$ cat src/rtl/hazard_pkg.sv
// Shared constants, FSM state type and forwarding helper for the RV32I hazard unit.
package hazard_pkg;

  localparam logic [1:0] FWD_RF   = 2'b00;
  localparam logic [1:0] FWD_WB   = 2'b01;
  localparam logic [1:0] FWD_MEM  = 2'b10;
  localparam logic [1:0] RES_LOAD = 2'b01;

  typedef enum logic [1:0] {
    IDLE = 2'd0,
    BUSY = 2'd1,
    DONE = 2'd2
  } mc_state_t;

  // MEM wins over WB because it holds the younger value of the same register.
  function automatic logic [1:0] fwdSelect(input logic rsValid,
                                           input logic hitM,
                                           input logic hitW);
    if (rsValid && hitM) return FWD_MEM;
    if (rsValid && hitW) return FWD_WB;
    return FWD_RF;
  endfunction

endpackage

$ cat src/rtl/hazard_mc_ctrl.sv
// Multi-cycle execute controller: holds the EX instruction for MC_CYCLES cycles.
// mcState is exported so checkers can observe the FSM directly.
module hazard_mc_ctrl
  import hazard_pkg::*;
#(
  parameter int MC_CYCLES = 4,
  parameter int CNT_W     = 4
) (
  input  logic      clk,
  input  logic      reset,
  input  logic      McStartE,
  input  logic      PCSrcE,
  output logic      mcStall,
  output logic      McBusy,
  output mc_state_t mcState
);

  localparam int              LOAD_VAL = (MC_CYCLES > 1) ? MC_CYCLES - 2 : 0;
  localparam logic [CNT_W-1:0] CNT_LOAD = CNT_W'(LOAD_VAL);
  localparam bit              MC_EN    = (MC_CYCLES > 1);

  mc_state_t        state, stateNext;
  logic [CNT_W-1:0] cnt, cntNext;
  logic             startOk;

  always_ff @(posedge clk or posedge reset) begin
    if (reset) begin
      state <= IDLE;
      cnt   <= '0;
    end else begin
      state <= stateNext;
      cnt   <= cntNext;
    end
  end

  always_comb begin
    stateNext = state;
    cntNext   = cnt;
    startOk   = 1'b0;
    case (state)
      IDLE: begin
        // A taken branch kills the op in E, so it must not start.
        if (McStartE && !PCSrcE && MC_EN) begin
          startOk   = 1'b1;
          cntNext   = CNT_LOAD;
          stateNext = (CNT_LOAD != '0) ? BUSY : DONE;
        end
      end
      BUSY: begin
        cntNext = cnt - CNT_W'(1);
        if (cnt <= CNT_W'(1)) begin
          stateNext = DONE;
          cntNext   = '0;
        end
      end
      DONE: begin
        // The held op leaves E now; its McStartE must not retrigger.
        stateNext = IDLE;
      end
      default: begin
        stateNext = IDLE;
        cntNext   = '0;
      end
    endcase
  end

  assign mcStall = startOk || (state == BUSY);
  assign McBusy  = (state != IDLE);
  assign mcState = state;

endmodule

$ cat src/rtl/hazard_unit_mc.sv
// Hazard unit: load-use stall, branch flush, MEM/WB forwarding and multi-cycle EX hold.
// Define HAZARD_PERF_EN to add the StallCycles/FlushCycles performance counters.
module hazard_unit_mc
  import hazard_pkg::*;
#(
  parameter int NUM_RS    = 2,
  parameter int REG_AW    = 5,
  parameter int MC_CYCLES = 4,
  parameter int CNT_W     = 4
) (
  input  logic                     clk,
  input  logic                     reset,
  input  logic [NUM_RS*REG_AW-1:0] RsD,
  input  logic [NUM_RS*REG_AW-1:0] RsE,
  input  logic [REG_AW-1:0]        RdE,
  input  logic [REG_AW-1:0]        RdM,
  input  logic [REG_AW-1:0]        RdW,
  input  logic                     RegWriteM,
  input  logic                     RegWriteW,
  input  logic [1:0]               ResultSrcE,
  input  logic                     PCSrcE,
  input  logic                     McStartE,
  output logic                     StallF,
  output logic                     StallD,
  output logic                     StallE,
  output logic                     FlushD,
  output logic                     FlushE,
  output logic                     FlushM,
  output logic [NUM_RS*2-1:0]      ForwardE,
  output logic                     McBusy
`ifdef HAZARD_PERF_EN
  ,
  output logic [31:0]              StallCycles,
  output logic [31:0]              FlushCycles
`endif
);

  logic [NUM_RS-1:0] lwHit;
  logic              lwStall;
  logic              mcStall;
  mc_state_t         mcState;

  for (genvar i = 0; i < NUM_RS; i++) begin : g_op
    logic [REG_AW-1:0] rsE;
    logic [REG_AW-1:0] rsD;
    assign rsE = RsE[i*REG_AW +: REG_AW];
    assign rsD = RsD[i*REG_AW +: REG_AW];
    assign ForwardE[i*2 +: 2] = fwdSelect(rsE != '0,
                                          (rsE == RdM) && RegWriteM,
                                          (rsE == RdW) && RegWriteW);
    assign lwHit[i] = (rsD == RdE);
  end

  assign lwStall = (ResultSrcE == RES_LOAD) && (RdE != '0) && (|lwHit);

  hazard_mc_ctrl #(
    .MC_CYCLES(MC_CYCLES),
    .CNT_W    (CNT_W)
  ) u_mc_ctrl (
    .clk     (clk),
    .reset   (reset),
    .McStartE(McStartE),
    .PCSrcE  (PCSrcE),
    .mcStall (mcStall),
    .McBusy  (McBusy),
    .mcState (mcState)
  );

  // Gating with reset makes every stall/flush drop asynchronously on reset.
  assign StallF = !reset && (mcStall || lwStall);
  assign StallD = !reset && (mcStall || lwStall);
  assign StallE = !reset && mcStall;
  assign FlushM = !reset && mcStall;
  assign FlushE = !reset && !mcStall && (lwStall || PCSrcE);
  assign FlushD = !reset && !mcStall && PCSrcE;

  busyHoldsE: assert property (@(posedge clk) disable iff (reset)
                               (mcState == BUSY) |-> mcStall);

`ifdef HAZARD_PERF_EN
  always_ff @(posedge clk or posedge reset) begin
    if (reset) begin
      StallCycles <= '0;
      FlushCycles <= '0;
    end else begin
      if (StallF) StallCycles <= StallCycles + 32'd1;
      if (FlushD || FlushE) FlushCycles <= FlushCycles + 32'd1;
    end
  end
`endif

endmodule
$ cat config.mk
export PLATFORM = asap7
export DESIGN_NAME = hazard_unit_mc
export DESIGN_NICKNAME = d
export VERILOG_FILES = /design/src/rtl/hazard_pkg.sv /design/src/rtl/hazard_mc_ctrl.sv /design/src/rtl/hazard_unit_mc.sv
export SDC_FILE = /design/constraint.sdc
export NUM_CORES = 1
export LEC_CHECK = 0
export BUFFER_PORTS_ARGS = -buffer_cell BUFx2_ASAP7_75t_R
export CORE_MARGIN = 1
export CORE_UTILIZATION = 46
export CORNER = TC
export DETAILED_ROUTE_END_ITERATION = 8
export PLACE_DENSITY = 0.77
export SETUP_SLACK_MARGIN = 40.0
export SYNTH_ARGS = -nofsm -noshare
export SYNTH_HDL_FRONTEND = slang
export SYNTH_SLANG_ARGS = --single-unit
$ cat constraint.sdc
# times in ps, capacitances in fF
create_clock -name clk -period 220 [get_ports clk]
set_input_delay 11 -clock clk [delete_from_list [all_inputs] [get_ports clk]]
set_output_delay 11 -clock clk [all_outputs]
set_load 2 [all_outputs]
Word level (Yosys, flattened, before mapping). Cells that the tools add are included.

Bits in registers: 6. Input port bits: 43. Logic and storage cells: 68.

$add $sub $neg: 1. Magnitude comparators: 1. Eq/ne operators: 11. Multiplexer cells: 22. Bitwise logic cells: 1. Reductions and logical operators: 30.

Operator list (number): $eq A5 B5 Y1 (6); $mux W2 (10); $logic_and A1 B1 Y1 (16); $reduce_bool A5 Y1 (3); $pmux W4 S3 (1); $mux W1 (8); $mux W4 (2); $eq A2 B1 Y1 const B (2); $le A4 B1 Y1 const B (1); $ne A2 B1 Y1 const B (2); $pmux W2 S2 (1); $reduce_and A2 Y1 (2); $sub A4 B1 Y4 const B (1); $logic_not A1 Y1 (3); $logic_or A1 B1 Y1 (3); $eq A2 B2 Y1 const B (1); $logic_not A2 Y1 (1); $reduce_bool A2 Y1 (1); $reduce_or A2 Y1 (1); $not A1 Y1 (1).

Longest topological paths before layout. Gate-level depths: netlist of run 1.

Depth in word-level cells: 8. Depth in mapped cells: 5.

By module. A second synthesis of run 1 with hierarchy kept.

Cells, all modules: 97. Area, all modules: 13.209 µm².

Modules (own cells, without submodules): hazard_unit_mc (instances 1, cells an instance 58, area an instance 7.669 µm²); hazard_mc_ctrl (instances 1, cells an instance 39, area an instance 5.540 µm²).

Worst setup path after synthesis of run 1. Ideal clock, no wire load.

Kind: register -> output. Start point: register u_mc_ctrl.state[0] (netlist: u_mc_ctrl.mcState[0]). End point: output port StallF. Data arrival time: 203.1 ps. Slack: 5.9 ps. Cell stages (with the launch flop): 6. Buffers on the path: 1. Path through: DFFASRHQNx1 > INVx2 > AND2x2 > OR2x2 > AO21x2 > BUFx2.

Cells in the longest elaborated chain, start to end: 5. Elaborated cells on any way between the ends: 6. Classes of those cells: eq/ne (1); mux (1); reduce/logical (4).

Ends and longest elaborated chain: start, declared (line hazard_mc_ctrl.sv:22) `mc_state_t state, stateNext;`; start signal, assigned (line hazard_mc_ctrl.sv:31) `state <= stateNext;`; $logic_not A2 Y1 (line hazard_mc_ctrl.sv:40) `case (state)`; $mux W1 (line hazard_mc_ctrl.sv:40); $logic_or A1 B1 Y1 * (line hazard_mc_ctrl.sv:67) `assign mcStall = startOk || (state == BUSY);`; $logic_or A1 B1 Y1 *; $logic_and A1 B1 Y1 *; end, declared (line hazard_unit_mc.sv:23) `output logic StallF,`.

Every way passes the cells marked *; elsewhere a longest branch is shown, timed or not.

Final worst setup path of run 1.
Start point: register u_mc_ctrl.state[1] (netlist: u_mc_ctrl.mcState[1]). End point: output port FlushE.

Cells in the longest elaborated chain, start to end: 6. Elaborated cells on any way between the ends: 7. Classes of those cells: eq/ne (1); mux (1); reduce/logical (5).

Ends and longest elaborated chain: $logic_not A2 Y1 (line hazard_mc_ctrl.sv:40); $mux W1 (line hazard_mc_ctrl.sv:40); $logic_or A1 B1 Y1 * (line hazard_mc_ctrl.sv:67); $logic_not A1 Y1 * (line hazard_unit_mc.sv:74) `assign FlushE = !reset && !mcStall && (lwStall || PCSrcE);`; $logic_and A1 B1 Y1 * (2 in a row) (line hazard_unit_mc.sv:74); end, declared (line hazard_unit_mc.sv:27) `output logic FlushE,`.

Marks and branches as above.

==> summary.txt, run 1 <==
Clock network
  • Count of H-tree levels built during CTS: 1
  • Buffer depth of the longest clock path: 2
  • Latest clock arrival within the worst-skew pair: 37 ps
  • TritonCTS buffer count: 3
  • Clock Pin Slew Worst Setup and Hold Paths: 13 ps
  • Clock Tree Root: BUFx2
  • TritonCTS clock tree: done
  • Clock sink count: 6

STA
  • Hold Worst Slack: 11.9 ps
  • Unrepaired setup endpoints after global routing: yes
  • Tightest slew margin relative to the limit: 86.7%
  • Final max-slew violation count: 0
  • Final Hold Violating Endpoints: 0
  • Fin Clk Skew: 1.59 ps
  • Sum of negative setup slack: -19.8 ps
  • Final Cycle Share: 103%
  • Minimum period implied by the final worst setup slack: 226 ps
  • Least-Margin Pin Slew: 42.5 ps
  • Fin worst setup slack: -5.75 ps
  • Highest achievable clock rate: 4.43 GHz
  • Final Setup Violations: 5

Power
  • IR drop worst, VDD: 0.00908 V
  • Power per Cell Area: 15900 nW/µm²
  • Standby leakage power: 17.4 nW

Yosys
  • Number of register bits inferred by synthesis: 6
  • Sequential fraction of the synthesis area: 18.1%
  • Main flop type after synthesis: DFFASRHQNx1
  • Instance count of the mapped netlist: 92
  • Largest cells by area after synthesis: XNOR2x2, DFFASRHQNx1, XNOR2x1
  • Mean cell area of the mapped netlist: 0.136 µm²
  • Number of library cell types mapped by synthesis: 26
  • Async set-or-reset flop fraction in the synthesized netlist: 100%
  • Dominant cell type by area after synthesis: XNOR2x2
  • Synth Cell Area: 12.6 µm²
  • Area share of the leading cell type in the synthesized netlist: 25.6%
  • YS warnings: 1
  • Most numerous cell types in the synthesized netlist: XNOR2x2, XNOR2x1, AND3x1, DFFASRHQNx1, INVx1
  • Top-count cell post-synth: XNOR2x2

Route
  • Per-cell via count in the routed design: 5.51
  • Count of nets left with antenna violations after detail routing: 0
  • Routed WL: 347 µm
  • Count of vias placed by the detailed router: 1136
  • Drc violations: 0
  • Number of design-rule violations left by the first detailed-router iteration: 24
  • Wirelength per Cell: 1.68 µm
  • First-pass iteration count of the detailed router: 2

Finish
  • Post-route design area: 20.3 µm²
  • Number of standard cells in the layout, taps in and fillers out: 206
  • Antenna cells: 0
  • Core Util, Final: 76.5%
  • Count of nets after finishing: 213
  • Area added between synthesis and finish: 62.0%
  • Fraction of layout instances using a drive strength above 1: 66.7%

Placement
  • Placer congestion estimate: 0.511
  • Final HPWL from detailed placement: 279 µm
  • Number of input and output port buffers inserted: 53
  • Placed inst area: 18.0 µm²
  • Total placed cells including tap cells: 190

Floorplanning
  • Width of the die: 7.22 µm
  • Full die area: 52.2 µm²
  • Y dimension of the die: 7.22 µm
  • Starting utilization of the core area: 47.2%
  • Standard-cell row count: 19
  • Core region area: 26.6 µm²
  • I/O pin count: 54

Job
  • Max-Cap Viols: 0

Critical path
  • Type of the setup path with the least slack: reg -> out
  • WP data required: 209 ps
  • Number of buffers and inverters on the critical path: 2
  • Startpoint of the lowest-slack register-to-register path: u_mc_ctrl.mcState[1]
  • Slowest stage cell, crit path: DFFASRHQNx1
  • Slack of the worst reg-to-reg path: 15 ps
  • Worst path arrival time: 215 ps
  • Critical path startpoint category: flop
  • Crit path cell chain: BUFx3 > NAND2x2 > AND3x4 > AO21x2 > BUFx6f
  • Launching instance or port of the critical path: u_mc_ctrl.mcState[1]
  • RR Endpoint: u_mc_ctrl.cnt[2]
  • Delay contributed by the slowest stage of the critical path: 69 ps
  • Cells on worst reg2reg path: 6
  • Capturing element type of the critical path: primary output
  • Cell family contributing the most delay on the critical path: flip-flops
  • Worst setup path endpoint: FlushE
  • Total stage count of the critical path: 5
  • Highest net fanout along the worst path: 4

GRT
  • Vias in the first global route: 1190
  • First-pass GRT wire length: 530 µm
  • Total grt overflow: 0
  • Maximum number of pins on one net before global-route repair: 10
  • Aggregate global-route resource usage: 8.31%

Min path
  • Hold crit path type: in -> async

Status
  • Violated checks: setup timing
  • Result of the run: finished, violations left
[worst min-delay path: cells and delay by family]
kind	cells	cell delay, ps
buffers and inverters	4	66
[stage by stage]
step | setup slack, ps | total power [mW]
after floorplan | 8.22 | 0.180
after global placement | 29.2 | 0.226
after detailed placement | 22.7 | 0.229
after CTS | -7.79 | 0.285
after global routing | -13.1 | 0.337
final | -5.75 | 0.324
[state kept, by name, indices dropped and copies added, names as in the netlist]
name               cells
u_mc_ctrl.cnt          4
u_mc_ctrl.mcState      2
[layout by cell type (no fill, tap or decap), drive strengths merged]
cell type	Yosys	routed
AO32	1	1
OAI21	3	3
AND5	2	2
AND2	3	3
AND3	8	8
OA211	1	1
TIEHI	1	6
AOI21	1	1
AND4	6	6
DFFASRHQN	6	6
BUF	2	73
OR5	3	3
NOR2	3	3
OR4	1	1
NOR3	1	1
NAND2	5	5
XNOR2	30	30
AO21	6	6
OR2	2	2
INV	7	7
[area by class of cell]
type,instances,area (µm²)
flip-flops and latches,6,2.27
clock buffers,3,0.219
fillers,130,6.25
repair buffers,70,5.90
well taps,38,1.11
multi-input cells,76,10.2
tie cells,6,0.262
inverters,7,0.379
[cells by family after synthesis]
kind of cell    Yosys count  synth area share (%)
compound gates           12                  9.99
xor+xnor                 30                  39.5
buf+inv                   9                  3.72
flops                     6                  18.1
other cells               1                 0.348
simple gates             34                  28.3
[report_power, final]
group	leakage, nW	internal (mW)	switching (mW)
combinational	16.2	0.139	0.103
sequential	0.946	0.0450	0.0109
clock	0.205	0.0139	0.0126
[how the worst min path moves through the flow]
stage | from | to | depth (start not counted)
after floorplan | reset | u_mc_ctrl.cnt[0] | 1
after global placement | reset | u_mc_ctrl.mcState[1] | 3
after CTS | reset | u_mc_ctrl.mcState[0] | 4
after detailed placement | reset | u_mc_ctrl.mcState[0] | 3
after global routing | reset | u_mc_ctrl.cnt[1] | 4
final | reset | u_mc_ctrl.mcState[1] | 4
[repair_timing]
item                                   CTS  global route
endpoints found under the hold margin    6             0
resized for setup                       14            11
hold buffers                             1             0
setup buffers                            6             6
setup endpoints to repair                9            11
pin swaps                                2             7
[layer usage]
| layer | routed length [µm] | vias up | share of wire, % | GRT usage (%) |
|---|---|---|---|---|
| M7 | 0 | - | 0 | 0 |
| M6 | 0 | 0 | 0 | 0 |
| M5 | 24 | 0 | 6.9 | 4.78 |
| M4 | 44 | 25 | 13 | 2.95 |
| M3 | 170 | 98 | 49 | 17.1 |
| M2 | 107 | 563 | 31 | 15.9 |
| M1 | - | 450 | - | - |
Note: power is estimated with default switching activity, not from simulation.
==> run 2, diff against run 1 <==
CORE_MARGIN = 2.5   (was 1)
RECOVER_POWER = 50   (was unset)
==> run 2 against run 1 <==
  * The flow still finishes with violations (setup timing)
  * Setup slack worse by 1.8 ps
  * Non-clock buffer count fell by 2
  * Clock power fell by 4%
  * Critical path depth is the same
  * Sequential power barely moved
  * Register-to-register slack lost 14 ps
  * Global-route usage is 3.4 points lower
  * Hold slack better by 2.4 ps
  * Critical path type unchanged
==> summary.txt, run 2 (synthesized netlist as in run 1, its figures left out) <==
Status
  • Result of the run: finished, violations left
  • Violated checks: setup timing

Route
  • First-pass iteration count of the detailed router: 3
  • Drc violations: 0
  • Routed WL: 441 µm
  • Wirelength per Cell: 2.18 µm
  • Per-cell via count in the routed design: 5.66
  • Count of nets left with antenna violations after detail routing: 0
  • Count of vias placed by the detailed router: 1144
  • Number of design-rule violations left by the first detailed-router iteration: 12

Finish
  • Area added between synthesis and finish: 60.2%
  • Max reg flops: 4
  • Register containing the most flip-flops in the final layout: u_mc_ctrl.cnt
  • Count of nets after finishing: 211
  • Antenna cells: 0
  • Most common cell after layout, fill and taps aside: BUFx2
  • Top library cells by usage in the layout, fill and taps aside: BUFx2, XNOR2x2, XNOR2x1, BUFx3
  • Fraction of layout instances using a drive strength above 1: 66.9%
  • Core Util, Final: 79.8%

GRT
  • First-pass GRT wire length: 610 µm
  • Global-route M2 utilization: 7.27%
  • Total grt overflow: 0
  • Vias in the first global route: 1210
  • Global routing M3 resource utilization: 8.49%
  • Most congested layer reported by global routing: M3
  • Maximum number of pins on one net before global-route repair: 10
  • Aggregate global-route resource usage: 4.86%
  • M4 capacity usage during global routing: 5.15%

Placement
  • Placer congestion estimate: 0.522
  • Number of input and output port buffers inserted: 53
  • Post-placement worst setup slack: 14.4 ps
  • Final HPWL from detailed placement: 349 µm

Critical path
  • Capturing element type of the critical path: primary output
  • WP data required: 209 ps
  • Delay contributed by the slowest stage of the critical path: 64 ps
  • Type of the setup path with the least slack: reg -> out
  • Highest net fanout along the worst path: 4
  • RR Endpoint: u_mc_ctrl.cnt[2]
  • Worst path arrival time: 217 ps
  • Cell family contributing the most delay on the critical path: flip-flops
  • Crit path cell chain: INVx2 > AND2x2 > OR2x2 > AO21x2 > BUFx2
  • Startpoint of the lowest-slack register-to-register path: u_mc_ctrl.mcState[1]
  • Slack of the worst reg-to-reg path: 1 ps
  • Critical path startpoint category: flop
  • Slowest stage cell, crit path: DFFASRHQNx1
  • Number of buffers and inverters on the critical path: 2
  • Cells on worst reg2reg path: 7

Clock network
  • Buffer depth of the longest clock path: 2
  • Latest clock arrival within the worst-skew pair: 37 ps
  • TritonCTS buffer count: 3
  • Clock sink count: 6
  • Count of H-tree levels built during CTS: 1
  • Clock Pin Slew Worst Setup and Hold Paths: 12 ps
  • Clock Tree Root: BUFx2
  • TritonCTS clock tree: done

Floorplanning
  • Starting utilization of the core area: 49.8%
  • I/O pin count: 54
  • Y dimension of the die: 10.2 µm
  • Full die area: 105 µm²
  • Standard-cell row count: 18
  • Core region area: 25.2 µm²
  • Width of the die: 10.2 µm

Power
  • Standby leakage power: 17.1 nW
  • Power per Cell Area: 16400 nW/µm²
  • IR drop worst, VDD: 0.0115 V
  • Sum of internal, switching and leakage power: 330 µW

Job
  • Max-Cap Viols: 0

STA
  • Fin worst setup slack: -7.59 ps
  • Fin Clk Skew: 1.56 ps
  • Unrepaired setup endpoints after global routing: yes
  • Minimum period implied by the final worst setup slack: 228 ps
  • Tightest slew margin relative to the limit: 86.1%
  • Final max-slew violation count: 0
  • Least-Margin Pin Slew: 44.4 ps
  • Sum of negative setup slack: -24.2 ps
  • Highest achievable clock rate: 4.39 GHz
  • Final Cycle Share: 103%
  • Final Hold Violating Endpoints: 0
  • Final Setup Violations: 5

Min path
  • Hold crit path type: in -> async
==> run 2: layout make-up <==
class,instances,area (µm²)
repair buffers,68,5.73
inverters,7,0.423
multi-input cells,76,10.1
flip-flops and latches,6,2.27
clock buffers,3,0.219
fillers,116,5.09
well taps,36,1.05
tie cells,6,0.262
==> run 2: timing repair <==
item / in CTS / in global routing
gates resized for setup: 15 / 8
setup buffers: 7 / 3
hold buffers: 1 / 0
pin swaps: 7 / 3
endpoints found under the hold margin: 6 / 0
setup endpoints to repair: 9 / 11
==> run 2: worst reg2reg max path, stage delays in order (launching register included) <==
cell,delay (ps)
DFFASRHQNx1,65
BUFx3,26
BUFx6f,17
BUFx12f,17
INVx8,8
OR4x1,37
OAI21x1,12
AO21x1,19
==> run 2: where the power goes <==
| group | leakage, nW | switching, mW | internal (mW) |
|---|---|---|---|
| clock | 0.205 | 0.0117 | 0.0138 |
| combinational | 16.0 | 0.110 | 0.139 |
| sequential | 0.946 | 0.0112 | 0.0450 |
| total | 17.1 | 0.133 | 0.198 |
==> run 2: layer usage <==
metal  wire (µm)  vias to the layer above
M6             0                        0
M3           185                      102
M7             0                        -
M4            98                       22
M5            47                        0
M2           111                      576
M1             -                      444
==> run 2: worst max path at each step <==
stage / startpoint / endpoint / slack (ps) / cells after the start
detailed placement: u_mc_ctrl.mcState[1] / StallF / 14 / 4
finish: u_mc_ctrl.mcState[0] / StallF / -8 / 5
global route: u_mc_ctrl.mcState[0] / StallF / -14 / 5
global placement: u_mc_ctrl.mcState[1] / StallF / 17 / 4
floorplan: u_mc_ctrl.mcState[0] / StallF / 8 / 5
CTS: u_mc_ctrl.mcState[0] / StallF / -3 / 5
==> run 2: metrics by stage <==
step	hold slack (ps)	cells	cell area, µm²
2_1_floorplan	7.82	97	12.8
3_3_place_gp	36.1	188	17.9
3_5_place_dp	35.9	188	17.9
4_1_cts	14.0	199	19.4
5_1_grt	13.9	202	20.1
6_report	14.3	202	20.1
==> run 3, diff against run 2 <==
CORE_ASPECT_RATIO = 1.4   (was unset)
REMOVE_ABC_BUFFERS = 1   (was unset)
==> run 3 against run 2 <==
  * The run still ends with setup timing unresolved
  * Final cell count is 4.5% higher
  * Via count is 2.2% lower
  * Clock power is 3% lower
==> summary.txt, run 3 (synthesized netlist as in run 1, its figures left out) <==
Route
  • Number of design-rule violations left by the first detailed-router iteration: 2
  • Wirelength per Cell: 1.93 µm
  • Count of nets left with antenna violations after detail routing: 0
  • First-pass iteration count of the detailed router: 2
  • Per-cell via count in the routed design: 5.30
  • Drc violations: 0
  • Routed WL: 408 µm
  • Count of vias placed by the detailed router: 1119

Finish
  • Max reg flops: 4
  • Fraction of layout instances using a drive strength above 1: 65.9%
  • Multi-input gate area: 10.1 µm²
  • Area added between synthesis and finish: 59.8%
  • Register containing the most flip-flops in the final layout: u_mc_ctrl.cnt
  • Count of nets after finishing: 212
  • Reg area: 2.27 µm²
  • Top library cells by usage in the layout, fill and taps aside: BUFx2, XNOR2x2, BUFx3
  • Antenna cells: 0
  • Most common cell after layout, fill and taps aside: BUFx2
  • Number of filler cells placed in the layout: 147

STA
  • Final Setup Violations: 5
  • Minimum period implied by the final worst setup slack: 228 ps
  • Least-Margin Pin Slew: 44.1 ps
  • Final max-slew violation count: 0
  • Tightest slew margin relative to the limit: 86.2%
  • Fin worst setup slack: -7.73 ps
  • Highest achievable clock rate: 4.39 GHz
  • Fin Clk Skew: 1.65 ps
  • Final Cycle Share: 104%
  • Hold Worst Slack: 13.7 ps
  • Final Hold Violating Endpoints: 0
  • Unrepaired setup endpoints after global routing: yes

Clock network
  • Clock Pin Slew Worst Setup and Hold Paths: 12 ps
  • Clock sink count: 6
  • TritonCTS buffer count: 3
  • Count of H-tree levels built during CTS: 1
  • Buffer depth of the longest clock path: 2
  • Latest clock arrival within the worst-skew pair: 36 ps
  • TritonCTS clock tree: done
  • Clock Tree Root: BUFx2

Critical path
  • Highest net fanout along the worst path: 4
  • Launching instance or port of the critical path: u_mc_ctrl.mcState[1]
  • Startpoint of the lowest-slack register-to-register path: u_mc_ctrl.mcState[1]
  • WP data required: 209 ps
  • Critical path startpoint category: flop
  • Capturing element type of the critical path: primary output
  • Type of the setup path with the least slack: reg -> out
  • Worst path arrival time: 217 ps
  • Slack of the worst reg-to-reg path: 20 ps

Power
  • Part of the total power dissipated in the clock network: 8.1%
  • Proportion of power drawn by combinational gates: 73.8%
  • Standby leakage power: 16.5 nW
  • Sw Pwr: 120 µW
  • Int Pwr: 186 µW
  • Power share of the sequential group: 18.1%
  • IR drop worst, VDD: 0.00932 V
  • Fraction of power spent switching nets: 39.2%
  • Power per Cell Area: 15300 nW/µm²

GRT
  • Aggregate global-route resource usage: 4.77%
  • Vias in the first global route: 1169
  • Maximum number of pins on one net before global-route repair: 10
  • Total grt overflow: 0
  • First-pass GRT wire length: 620 µm

Job
  • Max-Cap Viols: 0

Floorplanning
  • I/O pin count: 54
  • Standard-cell row count: 22
  • Width of the die: 9.42 µm
  • Full die area: 105 µm²
  • Y dimension of the die: 11.2 µm
  • Starting utilization of the core area: 48.3%
  • Core region area: 26.0 µm²

Min path
  • Hold crit path type: in -> async

Placement
  • Number of input and output port buffers inserted: 53
  • Placer congestion estimate: 0.517
  • Final HPWL from detailed placement: 360 µm
  • Post-placement worst setup slack: 20.6 ps

Status
  • Violated checks: setup timing
  • Result of the run: finished, violations left
-- run 3: final timing paths --
check                                        to  depth (start not counted)
min in group clk           u_mc_ctrl.mcState[0]                          4
hold reg to reg                u_mc_ctrl.cnt[3]                          2
setup / recovery                         FlushE                          5
hold / removal             u_mc_ctrl.mcState[0]                          4
setup reg to reg               u_mc_ctrl.cnt[2]                          5
max in group asynchronous      u_mc_ctrl.cnt[1]                          4
-- run 3: power groups by stage --
stage	sequential [mW]	combinational (mW)	clock (mW)
3_5_place_dp	0.0582	0.170	0
3_3_place_gp	0.0573	0.170	0
5_1_grt	0.0565	0.235	0.0268
2_1_floorplan	0.0627	0.112	0
4_1_cts	0.0549	0.216	0.0252
6_report	0.0555	0.226	0.0248
-- run 3: per-layer routing --
metal	global-route usage [%]	wire (µm)	vias up
M2	7.71	123	576
M5	2.64	27	0
M4	4.87	85	17
M3	8.50	172	82
M6	0	0	0
M1	-	-	444
M7	0	0	-
-- run 3: area by class of cell --
type / instances / area share, %
multi-input cells: 76 / 50.2
repair buffers: 69 / 27.8
flip-flops and latches: 6 / 11.3
well taps: 44 / 6.40
inverters: 7 / 1.82
tie cells: 6 / 1.31
clock buffers: 3 / 1.09
-- run 3: critical path, cell delays in order, from the launching register on --
cell         delay [ps]
DFFASRHQNx1          72
BUFx3                31
NAND2x2              11
AND3x1               29
AO21x2               21
BUFx6f               17
-- run 3: stage by stage --
step	utilization (%)	setup TNS (ps)	instance area [µm²]	instances	total power, mW
floorplan	-	0	12.6	95	0.175
global placement	69.8	0	18.1	196	0.227
detailed placement	69.8	0	18.1	196	0.229
CTS	76.1	-23.5	19.8	209	0.296
global route	77.2	-50.4	20.1	211	0.319
finish	77.2	-20.6	20.1	211	0.307
-- run 3: timing repair --
action	CTS	global route
cloned	0	0
setup buffers	9	2
endpoints found under the setup margin	9	11
hold buffers	1	0
gates resized for setup	16	3
endpoints found under the hold margin	6	0
pin swaps	5	3
